## src/rtl/rotate_arbiter_pkg.sv

```systemverilog
// Shared constants and types for the two-source rotate-right arbiter.
package rotate_arbiter_pkg;

  localparam int unsigned CntWDefault = 8;

  localparam logic SRC_A = 1'b0;
  localparam logic SRC_B = 1'b1;

  typedef enum logic {
    StEmpty = 1'b0,
    StFull  = 1'b1
  } out_state_e;

endpackage

```

## src/rtl/rotate_arbiter_rotr4.sv

```systemverilog
// Combinational 4-bit rotate-right by 0..3 positions.
module rotate_arbiter_rotr4 (
  input  logic [3:0] data,
  input  logic [1:0] amt,
  output logic [3:0] result
);

  always_comb begin
    unique case (amt)
      2'd0: result = data;
      2'd1: result = {data[0], data[3:1]};
      2'd2: result = {data[1:0], data[3:2]};
      2'd3: result = {data[2:0], data[3]};
    endcase
  end

endmodule

```

## src/rtl/rotate_arbiter.sv

```systemverilog
// Round-robin arbiter sharing one rotate-right datapath between two requesters,
// with a single registered output stage and per-source delivery counters.
module rotate_arbiter
  import rotate_arbiter_pkg::*;
#(
  parameter int unsigned CNT_W = CntWDefault
) (
  input  logic             clk,
  input  logic             rst_n,
  input  logic             a_valid,
  output logic             a_ready,
  input  logic [3:0]       a_data,
  input  logic [1:0]       a_amt,
  input  logic             b_valid,
  output logic             b_ready,
  input  logic [3:0]       b_data,
  input  logic [1:0]       b_amt,
  output logic             out_valid,
  input  logic             out_ready,
  output logic [3:0]       out_data,
  output logic             out_src,
  output logic             busy,
  output logic [CNT_W-1:0] a_count,
  output logic [CNT_W-1:0] b_count
);

  out_state_e       state_q, state_d;
  logic [3:0]       data_q, data_d;
  logic             src_q, src_d;
  logic             rr_q, rr_d;
  logic [CNT_W-1:0] a_cnt_q, b_cnt_q;

  logic       can_accept, grant_a, grant_b, accept, out_fire;
  logic [3:0] sel_data, rot_data;
  logic [1:0] sel_amt;

  assign out_valid  = (state_q == StFull);
  assign out_fire   = out_valid & out_ready;
  assign can_accept = ~out_valid | out_ready;

  // rr only breaks ties; a lone requester always wins.
  assign grant_a = a_valid & (~b_valid | (rr_q == SRC_A));
  assign grant_b = b_valid & (~a_valid | (rr_q == SRC_B));

  // Readies are forced low while reset is held.
  assign a_ready = rst_n & can_accept & grant_a;
  assign b_ready = rst_n & can_accept & grant_b;
  assign accept  = a_ready | b_ready;

  assign sel_data = grant_b ? b_data : a_data;
  assign sel_amt  = grant_b ? b_amt  : a_amt;

  rotate_arbiter_rotr4 u_rotr4 (
    .data   (sel_data),
    .amt    (sel_amt),
    .result (rot_data)
  );

  always_comb begin
    state_d = state_q;
    data_d  = data_q;
    src_d   = src_q;
    rr_d    = rr_q;
    if (accept) begin
      state_d = StFull;
      data_d  = rot_data;
      src_d   = grant_b ? SRC_B : SRC_A;
      rr_d    = grant_b ? SRC_A : SRC_B;
    end else if (out_fire) begin
      state_d = StEmpty;
    end
  end

  always_ff @(posedge clk or negedge rst_n) begin
    if (!rst_n) begin
      state_q <= StEmpty;
      data_q  <= 4'b0000;
      src_q   <= SRC_A;
      rr_q    <= SRC_A;
      a_cnt_q <= '0;
      b_cnt_q <= '0;
    end else begin
      state_q <= state_d;
      data_q  <= data_d;
      src_q   <= src_d;
      rr_q    <= rr_d;
      if (out_fire) begin
        if (src_q == SRC_B) begin
          b_cnt_q <= b_cnt_q + CNT_W'(1);
        end else begin
          a_cnt_q <= a_cnt_q + CNT_W'(1);
        end
      end
    end
  end

  assign out_data = data_q;
  assign out_src  = src_q;
  assign busy     = out_valid & ~out_ready;
  assign a_count  = a_cnt_q;
  assign b_count  = b_cnt_q;

endmodule
```

## config.mk

```make
export PLATFORM = ihp-sg13g2
export DESIGN_NAME = rotate_arbiter
export DESIGN_NICKNAME = d
export VERILOG_FILES = /design/src/rtl/rotate_arbiter_pkg.sv /design/src/rtl/rotate_arbiter_rotr4.sv /design/src/rtl/rotate_arbiter.sv
export SDC_FILE = /design/constraint.sdc
export NUM_CORES = 1
export LEC_CHECK = 0
export BUFFER_PORTS_ARGS = -buffer_cell sg13g2_buf_2
export CAP_MARGIN = 20
export CORE_ASPECT_RATIO = 1.2
export CORE_UTILIZATION = 30
export DETAILED_ROUTE_END_ITERATION = 12
export PLACE_DENSITY = 0.53
export SETUP_SLACK_MARGIN = 0.4
export SYNTH_ARGS = -nofsm -noshare
export SYNTH_HDL_FRONTEND = slang
export SYNTH_SLANG_ARGS = --single-unit
```

## constraint.sdc

```tcl
create_clock -name clk -period 2.9 [get_ports clk]
set_clock_uncertainty 0.05 [all_clocks]
set_input_delay 0.58 -clock clk [delete_from_list [all_inputs] [get_ports clk]]
set_output_delay 0.58 -clock clk [all_outputs]
set_load 0.05 [all_outputs]
```

==> results of run 1 <==
[placed cells by master (no fill, tap or decap)]
cell type  Yosys  layout
nor2_1         6       6
nand2_1       10      10
mux2_1         7       7
a21oi_1        5       5
inv_1          6       7
xor2_1         3       3
nand3b_1       1       1
nand2_2        1       1
mux2_2         1       1
dfrbpq_1      23      23
and3_2         1       1
o21ai_1        7       7
and3_1         1       1
nor3_2         1       1
buf_2          0      41
buf_4          0       5
a21o_1         2       2
buf_1          1       3
nor2b_1        3       3
a221oi_1       1       1
nand3_1        6       6
and2_1         1       1
or2_1          2       2
nand2b_1       7       7
xnor2_1       13      13
nand4_1        4       4
[layout make-up]
cell class	instances	share of cell area (%)
clock buffer	5	2.84
timing repair buffer	44	15.4
clock inverter	1	0.213
multi-input combinational	83	36.2
inverter	6	1.28
sequential	23	44.1
[report_power, final]
group,switching (mW),total [mW],internal (mW)
Clock,0.0639,0.129,0.0645
Combinational,0.206,0.306,0.101
Sequential,0.0480,0.589,0.541
Total,0.318,1.02,0.706
[metal layers]
layer	GRT usage (%)	up-vias	wire length, um
Metal5	0	-	0
Metal4	0	0	1
Metal3	6.35	2	1720
Metal2	10.1	345	2010
Metal1	-	499	-
[registers in the layout, indices dropped and copies added, names as in the netlist]
signal	count
out_valid	1
rr_q	1
b_count	8
out_src	1
a_count	8
out_data	4
[Yosys cell counts]
| cell type | n | share of area, % |
|---|---|---|
| and3_2 | 1 | 0.61 |
| or2_1 | 2 | 0.87 |
| nand2_2 | 1 | 0.52 |
| a21o_1 | 2 | 1.2 |
| o21ai_1 | 7 | 3.0 |
| nor2b_1 | 3 | 1.3 |
| mux2_2 | 1 | 0.95 |
| dfrbpq_1 | 23 | 54 |
| and2_1 | 1 | 0.43 |
| nand2_1 | 10 | 3.5 |
| a21oi_1 | 5 | 2.2 |
| buf_1 | 1 | 0.35 |
| nand3_1 | 6 | 2.6 |
| mux2_1 | 7 | 6.1 |
| a221oi_1 | 1 | 0.69 |
| inv_1 | 6 | 1.6 |
| nand4_1 | 4 | 2.1 |
| nor2_1 | 6 | 2.1 |
| xor2_1 | 3 | 2.1 |
| and3_1 | 1 | 0.61 |
| nand3b_1 | 1 | 0.61 |
| nand2b_1 | 7 | 3.0 |
| xnor2_1 | 13 | 9.0 |
| nor3_2 | 1 | 0.78 |
[worst register-to-register path: stages, from the launching register on]
cell and delay (ps):
dfrbpq_1 220, nand4_1 260, nor3_2 170, and3_2 200, nand3_1 100, xnor2_1 100
[metrics by stage]
| step | cells | worst slack [ps] |
|---|---|---|
| floorplan | 113 | 1060 |
| global placement | 156 | 917 |
| detailed placement | 156 | 891 |
| CTS | 162 | 888 |
| global route | 162 | 817 |
| finish | 162 | 909 |
[how the worst min path moves through the flow]
stage | startpoint | endpoint | slack (ps) | cells after the start
4_1_cts | b_count[7]$_DFFE_PN0P_ | b_count[7]$_DFFE_PN0P_ | 240 | 1
2_1_floorplan | rr_q$_DFFE_PN0P_ | rr_q$_DFFE_PN0P_ | 230 | 1
6_report | b_count[7]$_DFFE_PN0P_ | b_count[7]$_DFFE_PN0P_ | 230 | 1
3_3_place_gp | b_count[7]$_DFFE_PN0P_ | b_count[7]$_DFFE_PN0P_ | 220 | 1
3_5_place_dp | b_count[7]$_DFFE_PN0P_ | b_count[7]$_DFFE_PN0P_ | 220 | 1
5_1_grt | b_count[7]$_DFFE_PN0P_ | b_count[7]$_DFFE_PN0P_ | 250 | 1
[kinds of logic (layout without fill, tap and decap cells)]
group,Yosys count,after routing,share of synthesized area (%)
AND/OR/NAND/NOR,44,44,19.0
flip-flops,23,23,53.9
XOR/XNOR,16,16,11.1
AO/OA/AOI/OAI,15,15,7.11
multiplexers,8,8,7.03
buffers and inverters,7,56,1.91
==> metrics.md, run 1 <==
| Metric | Value |
|---|---|
| Wirelength per Cell | between 20 and 25 um |
| Postcts setup bufs | 0 |
| RD Place Congestion | between 0.5 and 0.6 |
| Most used cell along the critical path | buf_2 |
| Final Hold Violating Endpoints | 0 |
| Setup crit end kind | output port |
| Share of layout cells above drive strength 1 | 30.9% |
| Sequential Area | ~0.0011 mm2 |
| Dpl cell area | 0.00248 mm2 |
| Largest net degree at the start of global routing | 9 |
| Grt ovf | 0 |
| CP top delay family | buffers and inverters |
| Status | completed |
| Final-stage net count | 180 |
| First-pass GRT wire length | 6.04 mm |
| Clk slew on worst S/H paths | 40 ps |
| Multi-input logic area | 925 um2 |
| Crit path time final | approximately 2000 ps |
| Crit path max-delay cell type | buf_1 |
| Post-CTS Resized | 0 |
| CP startpoint kind | input port |
| CTS Buffer Depth | 2 |
| # diodes | 0 |
| Drt total wl | 3.73 mm |
| Crit path capture | a_ready |
| Critical path cell sequence | buf_2 -> buf_1 -> and2_1 -> nand2_1 -> a21oi_1 -> buf_2 |
| Number of port buffers | between 40 and 50 |
| CTS root buf | buf_4 |
| Transition time at the pin with the least slew margin | slightly below 300 ps |
| DRC Markers | 0 |
| Tap cells | 0 |
| Synth cell types | 24 |
| 1st-pass router iterations | 5 |
| Cell Rows | 23 |
| Die area | ~0.014 mm2 |
| Static leakage | approximately 260 nW |
| H-Tree Depth | 2 |
| R2r startpoint | out_src$_DFFE_PN0P_ |
| Final Util | between 30% and 40% |
| Crit-path max FO | 8 |
| Overall Power | around 1.0 mW |
| R2R Path End | b_count[7]$_DFFE_PN0P_ |
| Area grow syn2layout | 22.2% |
| Max_cap viols | 0 |
| Clock latency on the worst-skew pair | 190 ps |
| WP data required | about 2300 ps |
| FF-to-FF path depth | 5 |
| Min Hold Slack | ~230 ps |
| Start point of the critical path | rst_n |
| Clk sinks | 23 |
| Final setup fails | 0 |
| Via count | 846 |
| CP Class | input port to output port |
| Die Y | 126 um |
| Net Count, Synth | 130 |
| Cell area after layout | ~0.0026 mm2 |
| Post-synthesis cell count | approximately 110 |
| GRT Overall Usage | ~4% |
| DRT antenna net count | 0 |
| Period utilisation layout | slightly below 70% |
| Core area | between 0.006 and 0.007 mm2 |
| RSZ-0062 raised after global routing | no |
| Vias in the first global route | 960 |
| Max-fanout violation count | 0 |
| Slew Limit Headroom | between 80% and 90% |
| Synthesis Warnings | 1 |
| CP Depth | 6 |
| Fillers | approximately 430 |
| Cell Area, Synth | approximately 0.0021 mm2 |
| Vias per cell | around 5.2 |
| Avg Cell Area, Syn | between 15 and 20 um2 |
| Crit path buf inv count | 3 |
| Cell area power density | roughly 400 mW/mm2 |
| Fmax | around 500 MHz |
| Crit path largest cell delay | around 190 ps |
| Post-Route Setup TNS | 0 ps |
| Die Wd | roughly 110 um |
| CTS tree | done |
| Starting DRC count in detailed routing | 34 |
| Seq/Total Area, Yosys | ~54% |
| Total CTS buffers | 5 |
| R2r setup slk | about 1700 ps |
| Yosys reg bits | 23 |
| Worst EP arrival | 1360 ps |
| Hold crit path type | flip-flop to flip-flop |
| Io pins | 42 |
| Max Slew Vio Count | 0 |
| Initial antenna violation count | 0 |
| Starting Density | 31.7% |
| # hold bufs at CTS | 0 |
| DPL Wire Length | ~3.2 mm |
| Maximum vdd drop | about 1600 uV |
Power figures use the tool's default switching activity.
==> run 2, diff against run 1 <==
--- a/config.mk
+++ b/config.mk
@@ -10,7 +10,7 @@
 export CORE_ASPECT_RATIO = 1.2
 export CORE_UTILIZATION = 30
 export DETAILED_ROUTE_END_ITERATION = 12
-export PLACE_DENSITY = 0.53
+export PLACE_DENSITY = 0.55
 export SETUP_SLACK_MARGIN = 0.4
 export SYNTH_ARGS = -nofsm -noshare
 export SYNTH_HDL_FRONTEND = slang
==> constraint.sdc (replaced) <==
create_clock -name clk -period 1.8 [get_ports clk]
set_clock_uncertainty 0.05 [all_clocks]
set_input_delay 0.36 -clock clk [delete_from_list [all_inputs] [get_ports clk]]
set_output_delay 0.36 -clock clk [all_outputs]
set_load 0.05 [all_outputs]
==> run 2 against run 1 <==
  * Die area stayed put
  * Setup slack worse by 420 ps
  * Sequential share of layout area shrank 0.74 points
  * Sequential power is 62% higher
  * Via count is 2.1% higher
  * Critical path depth unchanged
  * Largest cell class unchanged
==> metrics.md, run 2 (synthesized netlist as in run 1, its figures left out) <==
| Metric | Value |
|---|---|
| Grt ovf | 0 |
| Fillers | 445 |
| Hold crit path type | flip-flop to flip-flop |
| 1st-pass router iterations | 4 |
| RD Place Congestion | between 0.5 and 0.6 |
| Clk sinks | 23 |
| Cell Rows | 23 |
| CTS tree | done |
| Die Wd | between 100 and 150 um |
| Io pins | 42 |
| Crit path time final | between 1000 and 1500 ps |
| Drt total wl | 3.90 mm |
| Static leakage | 258 nW |
| Period utilisation layout | around 73% |
| Vias in the first global route | between 900 and 1,000 |
| DRT antenna net count | 0 |
| Overall Power | between 1.5 and 2 mW |
| Fmax | between 700 and 800 MHz |
| Max Slew Vio Count | 0 |
| Setup crit end kind | output port |
| Maximum vdd drop | between 2000 and 2500 uV |
| Clk slew on worst S/H paths | about 40 ps |
| GR Util Metal3 | 6.48% |
| DRC Markers | 0 |
| Most frequent cells in the layout | buf_2 (40), dfrbpq_1 (23), xnor2_1 (13) |
| Final Hold Violating Endpoints | 0 |
| Starting Density | a little under a third |
| CP Class | input port to output port |
| Transition time at the pin with the least slew margin | 223 ps |
| # diodes | 0 |
| Via count | between 800 and 900 |
| CP startpoint kind | input port |
| GRT Overall Usage | under 10% |
| Core area | ~0.0066 mm2 |
| WHS Path Cells | 1 |
| Most common cell after layout, fill and taps aside | buf_2 |
| Final-stage net count | 182 |
| Tap cells | 0 |
| Cell area power density | between 600 and 700 mW/mm2 |
| Max_cap viols | 0 |
| Max-fanout violation count | 0 |
| Metal4 global-route usage | 0% |
| Share of layout cells above drive strength 1 | between 30 and 40% |
| Worst EP arrival | 910 ps |
| CTS Buffer Depth | 2 |
| DPL Wire Length | roughly 3.3 mm |
| Post-Route Setup TNS | 0 ps |
| Crit-path max FO | 5 |
| Status | completed |
| WP data required | 1390 ps |
| Vias per cell | 5.27 |
| Area grow syn2layout | 24.3% |
| Die area | about 0.014 mm2 |
| Total CTS buffers | 5 |
| Metal2 GRT Util | a little over a tenth |
| GRT busiest layer | Metal2 |
| Slew Limit Headroom | 91.1% |
| H-Tree Depth | 2 |
| Initial antenna violation count | 0 |
| Number of port buffers | a little over 40 |
| CTS root buf | buf_4 |
| # hold bufs at CTS | 0 |
| Final setup fails | 0 |
| Clock latency on the worst-skew pair | 190 ps |
| FF-to-FF path depth | 5 |
| RSZ-0062 raised after global routing | no |
| Die Y | roughly 130 um |
| Largest net degree at the start of global routing | 9 |
| Wirelength per Cell | 23.8 um |
| First-pass GRT wire length | 6.31 mm |
| Starting DRC count in detailed routing | 33 |
## run 2: final timing paths
check	start	endpoint	slack (ps)
setup / recovery	out_ready	a_ready	480
hold / removal	a_count[7]$_DFFE_PN0P_	a_count[7]$_DFFE_PN0P_	240
setup reg to reg	out_src$_DFFE_PN0P_	b_count[7]$_DFFE_PN0P_	610
hold reg to reg	a_count[7]$_DFFE_PN0P_	a_count[7]$_DFFE_PN0P_	240
max in group asynchronous	rst_n	out_data[2]$_DFFE_PN0P_	850
min in group asynchronous	rst_n	out_src$_DFFE_PN0P_	310
## run 2: final cells by class
cell class              count  area [um2]  area share [%]
repair buffers             46         423            16.3
inverters                   6        32.7            1.26
flip-flops and latches     23        1130            43.3
multi-input cells          83         940            36.1
clock inverters             1        5.44           0.209
clock buffers               5        72.6            2.79
## run 2: per-layer routing
layer / vias to the layer above / share of wire (%) / wire length, um
Metal2: 357 / 55 / 2170
Metal1: 505 / - / -
Metal4: 0 / 0.41 / 16
Metal3: 2 / 44 / 1720
Metal5: - / 0 / 0
## run 2: per-stage QoR
stage,instance area (um2),setup slack [ps],util [%],std cells,hold WS [ps]
final,2600,484,39.4,164,237
after global routing,2600,405,39.4,164,255
after detailed placement,2490,400,37.8,157,231
after floorplan,2100,519,-,113,243
after global placement,2490,417,37.8,157,221
after CTS,2570,400,39.0,163,245
## run 2: report_power, final
group	switching [mW]	internal (mW)	total, mW
logic	0.332	0.166	0.498
registers	0.0809	0.872	0.953
clock network	0.105	0.104	0.209
## run 2: timing repair
item,4_1_cts,5_1_grt
setup endpoints to repair,0,1
gates resized for setup,0,4
setup buffers,0,1
## run 2: critical path, cell delays in order
cell,delay [ps]
buf_2,70
nand2b_2,100
and2_1,110
nand2_2,70
a21oi_2,90
buf_8,110
